## src/rtl/imem_loader_pkg.sv

```systemverilog
// Shared definitions for the instruction-memory loader: FSM encoding and word/byte sizing helpers.
// Latency: n/a (package only).
// Backpressure: n/a (package only).
package imem_loader_pkg;

    typedef enum logic [1:0] {
        LD_IDLE    = 2'd0,
        LD_COLLECT = 2'd1,
        LD_WRITE   = 2'd2,
        LD_DONE    = 2'd3
    } ld_state_e;

    localparam int unsigned BYTE_W = 8;

    // Number of stream bytes that make up one memory word.
    function automatic int unsigned bytes_per_word(input int unsigned dw);
        return dw / BYTE_W;
    endfunction

    // Width of a counter that indexes bytes within a word (never zero).
    function automatic int unsigned byte_cnt_width(input int unsigned bpw);
        return (bpw > 1) ? $clog2(bpw) : 1;
    endfunction

endpackage

```

## src/rtl/imem_byte_packer.sv

```systemverilog
// Packs accepted stream bytes into a DW-bit word; DW must be at least 16 and a multiple of 8.
// Latency: word_o/word_vld_o are combinational on the byte that completes the word.
// Backpressure: none here; the caller only asserts byte_vld_i for bytes it has accepted.
module imem_byte_packer #(
    parameter int unsigned DW      = 32,
    parameter bit          BIG_END = 1'b1
) (
    input  logic          clk_i,
    input  logic          rst_ni,
    input  logic          byte_vld_i,
    input  logic [7:0]    byte_dat_i,
    output logic [DW-1:0] word_o,
    output logic          word_vld_o
);
    import imem_loader_pkg::*;

    localparam int unsigned BPW = bytes_per_word(DW);
    localparam int unsigned CW  = byte_cnt_width(BPW);

    // Holds the bytes of the current word received so far; the newest byte is merged in
    // combinationally so the full word is available on the cycle its last byte arrives.
    logic [DW-9:0] hist_q;
    logic [DW-9:0] hist_d;
    logic [CW-1:0] cnt_q;

    if (BIG_END) begin : g_big
        assign word_o = {hist_q, byte_dat_i};
        assign hist_d = word_o[DW-9:0];
    end else begin : g_little
        assign word_o = {byte_dat_i, hist_q};
        assign hist_d = word_o[DW-1:8];
    end

    assign word_vld_o = byte_vld_i && (cnt_q == CW'(BPW - 1));

    // Shift in each accepted byte and count bytes, wrapping after a full word.
    always_ff @(posedge clk_i or negedge rst_ni) begin
        if (!rst_ni) begin
            hist_q <= '0;
            cnt_q  <= '0;
        end else if (byte_vld_i) begin
            hist_q <= hist_d;
            cnt_q  <= word_vld_o ? '0 : cnt_q + CW'(1);
        end
    end

endmodule

```

## src/rtl/imem_loader.sv

```systemverilog
// Loads a byte stream into instruction memory as packed words and holds the core in reset until done.
// Latency: mem_wen_o pulses the cycle after the last byte of a word; one word per DW/8+1 cycles at best.
// Backpressure: s_ready_o is high only while collecting bytes; the memory port never stalls.
module imem_loader #(
    parameter int unsigned   DW        = 32,
    parameter int unsigned   AW        = 32,
    parameter logic [AW-1:0] BASE_ADDR = '0,
    parameter int unsigned   ADDR_STEP = 1,
    parameter int unsigned   MAX_WORDS = 256,
    parameter bit            BIG_END   = 1'b1
) (
    input  logic          clk_i,
    input  logic          rst_ni,
    input  logic          start_i,
    input  logic [15:0]   len_i,
    input  logic          s_valid_i,
    input  logic [7:0]    s_data_i,
    output logic          s_ready_o,
    output logic          mem_wen_o,
    output logic [AW-1:0] mem_addr_o,
    output logic [DW-1:0] mem_wdata_o,
    output logic          busy_o,
    output logic          done_o,
    output logic          len_err_o,
    output logic          core_rstn_o
);
    import imem_loader_pkg::*;

    ld_state_e     state_q;
    logic [15:0]   len_q;
    logic [15:0]   idx_q;
    logic [15:0]   idx_d;
    logic [AW-1:0] addr_d;
    logic          mem_wen_q;
    logic [AW-1:0] mem_addr_q;
    logic [DW-1:0] mem_wdata_q;
    logic          busy_q;
    logic          done_q;
    logic          len_err_q;
    logic          core_rstn_q;

    logic          byte_acc;
    logic [DW-1:0] word;
    logic          word_vld;
    logic          len_over;
    logic [15:0]   len_clamp;

    assign s_ready_o = (state_q == LD_COLLECT);
    assign byte_acc  = s_valid_i && s_ready_o;

    imem_byte_packer #(
        .DW      (DW),
        .BIG_END (BIG_END)
    ) u_packer (
        .clk_i      (clk_i),
        .rst_ni     (rst_ni),
        .byte_vld_i (byte_acc),
        .byte_dat_i (s_data_i),
        .word_o     (word),
        .word_vld_o (word_vld)
    );

    // Oversized requests are clamped rather than rejected so the core still gets a load.
    assign len_over  = ({16'd0, len_i} > 32'(MAX_WORDS));
    assign len_clamp = len_over ? 16'(MAX_WORDS) : len_i;
    assign idx_d     = idx_q + 16'd1;
    // Address arithmetic wraps naturally at AW bits.
    assign addr_d    = BASE_ADDR + AW'(idx_q) * AW'(ADDR_STEP);

    // Load sequencing: accept start, collect bytes, write words, then release the core.
    always_ff @(posedge clk_i or negedge rst_ni) begin
        if (!rst_ni) begin
            state_q     <= LD_IDLE;
            len_q       <= '0;
            idx_q       <= '0;
            mem_wen_q   <= 1'b0;
            mem_addr_q  <= '0;
            mem_wdata_q <= '0;
            busy_q      <= 1'b0;
            done_q      <= 1'b0;
            len_err_q   <= 1'b0;
            core_rstn_q <= 1'b0;
        end else begin
            mem_wen_q <= 1'b0;
            unique case (state_q)
                LD_IDLE, LD_DONE: begin
                    if (state_q == LD_DONE) begin
                        done_q      <= 1'b1;
                        core_rstn_q <= 1'b1;
                    end
                    if (start_i) begin
                        done_q      <= 1'b0;
                        core_rstn_q <= 1'b0;
                        len_err_q   <= len_over;
                        len_q       <= len_clamp;
                        idx_q       <= '0;
                        if (len_i == 16'd0) begin
                            state_q <= LD_DONE;
                        end else begin
                            state_q <= LD_COLLECT;
                            busy_q  <= 1'b1;
                        end
                    end
                end
                LD_COLLECT: begin
                    if (word_vld) begin
                        state_q     <= LD_WRITE;
                        mem_wen_q   <= 1'b1;
                        mem_addr_q  <= addr_d;
                        mem_wdata_q <= word;
                    end
                end
                LD_WRITE: begin
                    idx_q <= idx_d;
                    if (idx_d == len_q) begin
                        state_q <= LD_DONE;
                        busy_q  <= 1'b0;
                    end else begin
                        state_q <= LD_COLLECT;
                    end
                end
                default: state_q <= LD_IDLE;
            endcase
        end
    end

    assign mem_wen_o   = mem_wen_q;
    assign mem_addr_o  = mem_addr_q;
    assign mem_wdata_o = mem_wdata_q;
    assign busy_o      = busy_q;
    assign done_o      = done_q;
    assign len_err_o   = len_err_q;
    assign core_rstn_o = core_rstn_q;

endmodule

```

## config.mk

```make
export PLATFORM = asap7
export DESIGN_NAME = imem_loader
export DESIGN_NICKNAME = d
export VERILOG_FILES = /design/src/rtl/imem_loader_pkg.sv /design/src/rtl/imem_byte_packer.sv /design/src/rtl/imem_loader.sv
export SDC_FILE = /design/constraint.sdc
export NUM_CORES = 1
export LEC_CHECK = 0
export ABC_AREA = 1
export BUFFER_PORTS_ARGS = -buffer_cell BUFx2_ASAP7_75t_R
export CAP_MARGIN = 20
export CELL_PAD_IN_SITES_DETAIL_PLACEMENT = 0
export CELL_PAD_IN_SITES_GLOBAL_PLACEMENT = 1
export CORE_MARGIN = 1
export CORE_UTILIZATION = 40
export CORNER = WC
export CTS_CLUSTER_SIZE = 12
export DETAILED_ROUTE_END_ITERATION = 10
export PLACE_DENSITY = 0.78
export SYNTH_ARGS = -nofsm -noshare
export SYNTH_HDL_FRONTEND = slang
export SYNTH_HIERARCHICAL = 1
export SYNTH_MINIMUM_KEEP_SIZE = 0
export SYNTH_SLANG_ARGS = --single-unit
```

## constraint.sdc

```tcl
# times in ps, capacitances in fF
create_clock -name clk_i -period 630 [get_ports clk_i]
set_clock_uncertainty 5 [all_clocks]
set_input_delay 63 -clock clk_i [delete_from_list [all_inputs] [get_ports clk_i]]
set_output_delay 63 -clock clk_i [all_outputs]
set_load 0.5 [all_outputs]
```

==> impl_metrics.json, run 1 <==
{
  "cts_hold_buf": 17,
  "cts_setup_buffers": 0,
  "endpoint_kind": "register",
  "synthAdderAreaFrac_pct": 0,
  "drt-vias-per-instance": 5.82,
  "async_reset_ff_share_pct": 100,
  "cts_max_path_buffers": 2,
  "synth.distinct_cells": 35,
  "path_max_fanout": 7,
  "grt_util_all_layers_pct": 6.87,
  "hpwlAfterDp_mm": 1.08,
  "route.m4.wl_um": 118,
  "synth-xor-area-share_pct": 1.62,
  "ys.flop_type": "DFFASRHQNx1",
  "clk_latency_ps": 98,
  "p_sw_uw": 210,
  "cap_violations": 0,
  "crit_type": "register to register",
  "synth-simple-area-share_pct": 20.5,
  "ioPinCount": 98,
  "yosysSeqAreaShare_pct": 48.5,
  "intPower_uw": 371,
  "status": "finished, final reports clean",
  "wl_m3_um": 716,
  "vias": 5179,
  "hold_class": "primary input to register",
  "finalMaxSlewViolations": 0,
  "drt-initial-drc-count": 137,
  "antenna_left": 0,
  "fin_tns_setup_ps": 0,
  "worstSetupStartpointType": "register",
  "syn_to_final_growth_pct": 15.5,
  "finalSetupViolCount": 0,
  "final.setup.worst_slack_ps": 81.2,
  "gp_congestion": 0.600,
  "mostFrequentLayoutCells": "INVx1, NOR2x1, DFFASRHQNx1, TIEHIx1, BUFx2",
  "die-area_sq_um": 266,
  "p_comb_share_pct": 41.2,
  "postRouteWirelength_mm": 1.45,
  "syn_area_per_cell_sq_um": 0.135,
  "firstDrtPassIters": 4,
  "antenna_cells": 0,
  "first_global_vias": 5114,
  "start_util_pct": 41.0,
  "cts_buffers": 9,
  "arrival_ps": 616,
  "seqPwrFrac_pct": 44.9,
  "synth_comb_area_leader": "simple AND/OR/NAND/NOR gates",
  "cts_tree": "built",
  "fin_crit_ps": 549,
  "synth_compound_gate_area_share_pct": 15.8,
  "die_w_um": 16.3,
  "max_freq_mhz": 1820,
  "nets": 809,
  "wl_m2_um": 568,
  "finalCritPeriodShare_pct": 87.1,
  "clock_power_share_pct": 13.9,
  "grt_max_degree": 66,
  "drc": 0,
  "ys_warn_count": 33,
  "clock-root-buffer": "BUFx4",
  "htreeDepth": 3,
  "ys_ff_latch": 105,
  "worstPathRequired_ps": 697,
  "hold_viol": 0,
  "syn-cell-area_sq_um": 82.0,
  "p_leak_uw": 0.836,
  "final_common_cell": "INVx1",
  "io_buffer_count": 81,
  "overflow": 0,
  "fp.dieH_um": 16.3,
  "finish.instance_area_sq_um": 94.8,
  "grt_pass1_wl_mm": 2.39,
  "dp_slack_ps": 91.0,
  "p_per_area_nw_per_um2": 6140,
  "cts_resized": 0,
  "cts.clk_slew.worst_paths_ps": 49,
  "swShare_pct": 36.1,
  "syn_inst": 609,
  "fillers": 1037,
  "tightestPinTransition_ps": 242,
  "rows": 52,
  "drive_above_1_share_pct": 21.9,
  "dpl_cell_area_sq_um": 91.4,
  "timing.slew.headroom_pct": 24.4,
  "core_sq_um": 200,
  "peakVddDrop_v": 0.00197,
  "cts.sinks": 105,
  "routedWlPerCell_um": 1.63,
  "rsz0062_at_grt": "false"
}
-- path summary, 6_finish.rpt --
check	from	end	slack, ps	depth (start not counted)
max in group asynchronous	rst_ni	mem_wdata_o[9]	444	3
min in group asynchronous	rst_ni	mem_wdata_o[31]	18	2
worst min-delay path	s_data_i[5]	mem_wdata_o[5]	9	3
worst max-delay path	idx_q[0]	busy_o	81	10
worst min register to register	len_q[0]	len_q[0]	82	1
worst max register to register	idx_q[0]	busy_o	81	10
-- final cells by class --
cell class	count	area, sq um	share of cell area (%)
Multi-Input combinational cell	312	31.1	32.8
Sequential cell	105	39.8	42.0
Tap cell	104	3.03	3.20
Tie cell	121	5.29	5.58
Timing Repair Buffer	104	7.81	8.25
Clock inverter	6	1.05	1.11
Inverter	128	5.69	6.00
Clock buffer	10	0.991	1.05
-- per-stage QoR --
stage	cells	hold WS (ps)	power, uW	utilization [%]
2_1_floorplan	727	29.8	451	-
3_3_place_gp	856	84.0	502	45.7
3_5_place_dp	856	83.9	506	45.7
4_1_cts	889	1.01	588	47.3
5_1_grt	890	1.67	610	47.3
6_report	890	8.76	582	47.3
-- synth_stat cells (2+ instances only) --
| master | n | area share [%] |
|---|---|---|
| NOR2x1 | 113 | 12 |
| INVx2 | 4 | 0.28 |
| BUFx2 | 54 | 4.8 |
| OAI21x1 | 17 | 2.4 |
| TIEHIx1 | 2 | 0.11 |
| AO22x1 | 2 | 0.32 |
| NOR3x1 | 4 | 0.78 |
| XOR2x2 | 4 | 0.78 |
| AO21x1 | 55 | 5.9 |
| AO32x1 | 14 | 2.0 |
| AND2x2 | 9 | 0.96 |
| BUFx12f | 4 | 1.3 |
| OR4x1 | 2 | 0.25 |
| INVx1 | 123 | 6.6 |
| NOR2x2 | 3 | 0.53 |
| NAND2x1 | 21 | 2.2 |
| BUFx3 | 2 | 0.21 |
| AOI21x1 | 12 | 1.7 |
| AO21x2 | 24 | 3.0 |
| XNOR2x1 | 3 | 0.64 |
| NAND3x1 | 8 | 1.6 |
| OR3x1 | 7 | 0.75 |
| DFFASRHQNx1 | 105 | 49 |
| AND3x1 | 4 | 0.43 |
| OA21x2 | 3 | 0.37 |
-- per-layer routing --
metal  part of all wire [%]  global-route usage (%)
M2                       39                    15.2
M3                       49                    14.3
M4                      8.1                    2.25
M5                      3.4                    1.69
M6                        0                       0
M7                        0                       0
-- power groups by stage --
stage          combinational [uW]  sequential (uW)  clock [uW]
2_1_floorplan                 191              260           0
3_3_place_gp                  237              265           0
3_5_place_dp                  240              266           0
4_1_cts                       243              262        83.3
5_1_grt                       257              266        87.6
6_report                      240              261        81.0
-- critical path: stages, from the launching register on --
cell and delay [ps]:
DFFASRHQNx1 140, NOR2x2 66, NAND2x2 55, NOR2x2 48
XOR2x2 59, XNOR2x1 43, INVx2 17, NOR2x1 20
NAND3x1 31, OAI21x1 20, NAND2x1 18
-- registers in the layout, indices dropped and copies added, names as in the netlist, 2 cells and up --
name and cells:
mem_addr_o 16, u_packer/cnt_q 2, state_q 2, mem_wdata_o 32, u_packer/hist_q 24, idx_q 16
len_q 9
-- logic make-up (layout without fill, tap and decap cells) --
logic type,Yosys count,count (layout)
AND/OR/NAND/NOR,176,176
buffers and inverters,189,248
other,3,121
AO/OA/AOI/OAI,128,128
flip-flops,105,105
XOR/XNOR,8,8
Note: power is estimated with default switching activity, not from simulation.
==> inputs of run 2 (changes only) <==
CORE_UTILIZATION = 46   (was 40)
PLACE_DENSITY = 0.87   (was 0.78)
==> run 2 against run 1 <==
Cell count fell by 0.79%. Wire length is 2.1% lower. Critical endpoint unchanged. Utilization up 6.2 points. Clock-buffer cell count up 1. Combinational power barely moved. Non-clock buffer count is 1 lower. Hold slack worse by 5.2 ps.
==> impl_metrics.json, run 2 (synthesis gave the netlist of run 1 again) <==
{
  "status": "finished, final reports clean",
  "dp_slack_ps": 87.0,
  "cts.clk_slew.worst_paths_ps": 44,
  "cts_max_path_buffers": 2,
  "fin_tns_setup_ps": 0,
  "cts_tree": "built",
  "grt_pass1_wl_mm": 2.34,
  "cap_violations": 0,
  "final.setup.worst_slack_ps": 76.8,
  "vias": 5243,
  "fin_crit_ps": 553,
  "htreeDepth": 3,
  "path_max_fanout": 7,
  "final_common_cell": "INVx1",
  "power_uw": 580,
  "p_leak_uw": 0.835,
  "syn_to_final_growth_pct": 14.6,
  "die_w_um": 15.4,
  "grt_max_degree": 58,
  "finalMaxSlewViolations": 0,
  "antenna_cells": 0,
  "postLayoutCoreUtil_pct": 53.5,
  "critPathSlowestCell": "DFFASRHQNx1",
  "finalSetupViolCount": 0,
  "gp_congestion": 0.610,
  "tightestPinTransition_ps": 253,
  "worstSetupStartpointType": "register",
  "nets": 808,
  "timing.slew.headroom_pct": 21.0,
  "first_global_vias": 5013,
  "cts_setup_buffers": 0,
  "hpwlAfterDp_mm": 1.08,
  "hold_viol": 0,
  "clk_latency_ps": 98,
  "cts.sinks": 105,
  "top_layer": "M5",
  "firstDrtPassIters": 4,
  "drt-vias-per-instance": 5.94,
  "cts_buffers": 9,
  "arrival_ps": 620,
  "rows": 49,
  "cts_resized": 0,
  "drive_above_1_share_pct": 21.8,
  "drt-initial-drc-count": 154,
  "core_sq_um": 176,
  "endpoint_kind": "register",
  "io_buffer_count": 81,
  "routedWlPerCell_um": 1.61,
  "cpPeakStageDelay_ps": 140,
  "die-area_sq_um": 236,
  "antenna_left": 0,
  "mostFrequentLayoutCells": "INVx1, NOR2x1, DFFASRHQNx1, TIEHIx1, BUFx2",
  "grt_util_all_layers_pct": 7.67,
  "hold_class": "primary input to register",
  "cp_common_cell": "NOR2x1",
  "overflow": 0,
  "wl_m3_um": 695,
  "cp_cell_sequence": "NOR2x2 > NAND2x2 > NOR2x1 > AND2x2 > NOR2x1 > NOR2x1 > INVx1 > NOR2x1 > NAND3x1 > OAI21x1 > NAND2x1",
  "crit_type": "register to register",
  "clock-root-buffer": "BUFx4",
  "fp.dieH_um": 15.4,
  "wl_m2_um": 538,
  "p_per_area_nw_per_um2": 6170,
  "whs_path_depth": 4,
  "rsz0062_at_grt": "false",
  "max_freq_mhz": 1810,
  "finalCritPeriodShare_pct": 87.8,
  "drc": 0,
  "r2r_cells": 11,
  "start_util_pct": 46.7,
  "postRouteWirelength_mm": 1.42,
  "route.m4.wl_um": 121,
  "ioPinCount": 98,
  "largest_reg_flops": 32,
  "worstPathRequired_ps": 696,
  "peakVddDrop_v": 0.00184
}
run 2: cell count changes in the layout (fill, tap and decap cells not counted), sizes merged:
cell / change
CKINVDC: -2
INV: +1
run 2: what timing repair did:
item | CTS | global route
endpoints found under the setup margin | 0 | 0
endpoints found under the hold margin | 76 | 0
hold buffers | 17 | 0
run 2: metrics by stage:
| step | hold WS [ps] | area (sq um) | std cells |
|---|---|---|---|
| detailed placement | 84.0 | 91.2 | 850 |
| finish | 3.55 | 94.0 | 883 |
| CTS | 0.954 | 94.0 | 883 |
| global placement | 83.0 | 91.2 | 850 |
| global route | 0.866 | 94.0 | 883 |
| floorplan | 29.8 | 87.2 | 727 |
run 2: worst max-delay path: cells and delay by family (launching register included):
family | cells | cell delay, ps
flip-flops | 1 | 140
AO/OA/AOI/OAI | 1 | 20
buffers and inverters | 1 | 22
AND/OR/NAND/NOR | 9 | 337
run 2: cell type report:
cell class / instances / area (sq um)
clock buffer: 11 / 1.06
clock inverter: 5 / 0.496
fill: 972 / 81.7
inverter: 128 / 5.69
multi-input combinational: 312 / 31.1
sequential: 105 / 39.8
tap: 98 / 2.86
tie: 121 / 5.29
timing repair buffer: 103 / 7.74
run 2: per-layer routing:
layer / global-route usage [%] / vias to the layer above
M5: 2.76 / 0
M7: 0 / -
M1: - / 2044
M4: 2.11 / 75
M3: 15.4 / 326
M2: 17.3 / 2798
M6: 0 / 0
run 2: worst paths after layout:
path	from	end	slack (ps)
setup / recovery	idx_q[0]	busy_o	77
hold / removal	len_i[0]	len_q[0]	4
setup reg to reg	idx_q[0]	busy_o	77
hold reg to reg	len_q[0]	len_q[0]	81
max in group asynchronous	rst_ni	idx_q[0]	445
min in group asynchronous	rst_ni	mem_wdata_o[7]	10
run 2: power by group:
part / total (uW) / internal (uW) / switching [uW]
combinational: 240 / 128 / 112
sequential: 261 / 217 / 44.1
clock: 78.5 / 26.6 / 51.8
total: 580 / 371 / 208
==> inputs of run 3 (changes only) <==
clock period = 570 ps   (was 630 ps; I/O delays follow)
==> run 3 against run 2 <==
Register-to-register slack worse by 35 ps. Total power is 15% higher. Clock-buffer cell count is 2 higher. Wire length is 0.14% lower.
==> impl_metrics.json, run 3 (synthesis gave the netlist of run 1 again) <==
{
  "tightestPinTransition_ps": 254,
  "p_sw_uw": 231,
  "cts_setup_buffers": 0,
  "rows": 49,
  "cts.sinks": 105,
  "drt-initial-drc-count": 157,
  "fp.dieH_um": 15.4,
  "largest_reg_flops": 32,
  "rsz0062_at_grt": "false",
  "nets": 824,
  "p_per_area_nw_per_um2": 6900,
  "vias": 5371,
  "r2r-start": "idx_q[1]",
  "path_max_fanout": 7,
  "start_util_pct": 46.7,
  "hold_viol": 0,
  "finalCritPeriodShare_pct": 92.7,
  "hold_class": "primary input to asynchronous set/reset pin",
  "finalSetupViolCount": 0,
  "cts_max_path_buffers": 2,
  "p_leak_uw": 0.866,
  "postRouteWirelength_mm": 1.42,
  "peakVddDrop_v": 0.00219,
  "arrival_ps": 593,
  "ioPinCount": 98,
  "syn_to_final_growth_pct": 17.4,
  "p_comb_share_pct": 40.3,
  "clk_latency_ps": 99,
  "postLayoutCoreUtil_pct": 54.8,
  "clock-root-buffer": "BUFx4",
  "finalMaxSlewViolations": 0,
  "endpoint_kind": "register",
  "worstSetupStartpointType": "register",
  "rr_endpoint": "busy_o",
  "max_freq_mhz": 1890,
  "cts_tree": "built",
  "intPower_uw": 432,
  "drc": 0,
  "status": "finished, final reports clean",
  "clock_power_share_pct": 16.3,
  "fin_crit_ps": 529,
  "grt_max_degree": 56,
  "swShare_pct": 34.8,
  "drt-vias-per-instance": 5.97,
  "routedWlPerCell_um": 1.58,
  "die_w_um": 15.4,
  "drive_above_1_share_pct": 23.3,
  "timing.slew.headroom_pct": 20.8,
  "fin_tns_setup_ps": 0,
  "power_uw": 664,
  "overflow": 0,
  "first_global_vias": 5104,
  "hpwlAfterDp_mm": 1.06,
  "final_common_cell": "INVx1",
  "htreeDepth": 3,
  "mostFrequentLayoutCells": "INVx1, NOR2x1, BUFx2",
  "gp_congestion": 0.563,
  "worstPathRequired_ps": 635,
  "rrSetupSlack_ps": 41,
  "crit_type": "register to register",
  "cts_buffers": 9,
  "seqPwrFrac_pct": 43.5,
  "firstDrtPassIters": 4,
  "core_sq_um": 176,
  "die-area_sq_um": 236,
  "cts.clk_slew.worst_paths_ps": 47,
  "r2r_cells": 11,
  "io_buffer_count": 81,
  "grt_util_all_layers_pct": 7.60,
  "cap_violations": 0,
  "antenna_left": 0,
  "antenna_cells": 0,
  "grt_pass1_wl_mm": 2.33
}
[run 3: cell count changes in the layout (fill, tap and decap cells not counted), sizes merged]
cell	before	now
INV	133	128
BUF	114	132
CKINVDC	0	3
[run 3: worst max path at each step]
stage	to	depth (start not counted)	slack, ps	startpoint
6_report	busy_o	11	41	idx_q[1]
5_1_grt	busy_o	12	20	idx_q[1]
4_1_cts	busy_o	11	41	idx_q[1]
3_5_place_dp	busy_o	11	51	idx_q[1]
3_3_place_gp	busy_o	10	61	idx_q[1]
2_1_floorplan	mem_addr_o[2]	10	44	state_q[0]
[run 3: final cells by class]
class / instances / area [sq um]
Clock buffer: 13 / 1.74
Clock inverter: 3 / 0.962
Fill cell: 958 / 79.4
Inverter: 128 / 5.69
Multi-Input combinational cell: 312 / 31.1
Sequential cell: 105 / 39.8
Tap cell: 98 / 2.86
Tie cell: 121 / 5.29
Timing Repair Buffer: 119 / 8.89
[run 3: per-layer routing]
metal | vias to the layer above | track usage [%] | wire [um]
M6 | 0 | 0 | 0
M5 | 0 | 2.94 | 70
M4 | 74 | 2.22 | 99
M1 | 2080 | - | -
M3 | 264 | 14.8 | 683
M7 | - | 0 | 0
M2 | 2953 | 17.5 | 566
[run 3: through the flow]
stage / worst slack (ps) / hold WS [ps] / instance area, sq um / std cells
floorplan: 43.7 / 23.8 / 87.2 / 727
global placement: 61.1 / 81.3 / 91.5 / 854
detailed placement: 50.5 / 81.9 / 91.5 / 854
CTS: 41.3 / 0.00958 / 95.6 / 889
global route: 20.3 / -2.61 / 96.3 / 899
finish: 41.4 / 2.54 / 96.3 / 899
[run 3: what timing repair did]
| item | in CTS | in global routing |
|---|---|---|
| hold endpoints to repair | 75 | 18 |
| gates resized for setup | 0 | 0 |
| hold buffers | 19 | 10 |
[run 3: critical path: stages (launching register included)]
cell	delay (ps)
DFFASRHQNx1	131
NOR2x2	58
NAND2x2	53
NOR2x1	48
AND2x2	48
NOR2x1	23
NOR2x1	29
INVx1	21
NOR2x1	21
NAND3x1	26
OAI21x1	19
NAND2x1	17
[run 3: power by group through the flow]
stage / Clock, uW / Combinational, uW / Sequential, uW
2_1_floorplan: 0 / 211 / 287
3_3_place_gp: 0 / 263 / 293
3_5_place_dp: 0 / 266 / 294
4_1_cts: 110 / 269 / 289
5_1_grt: 115 / 286 / 294
6_report: 108 / 268 / 289
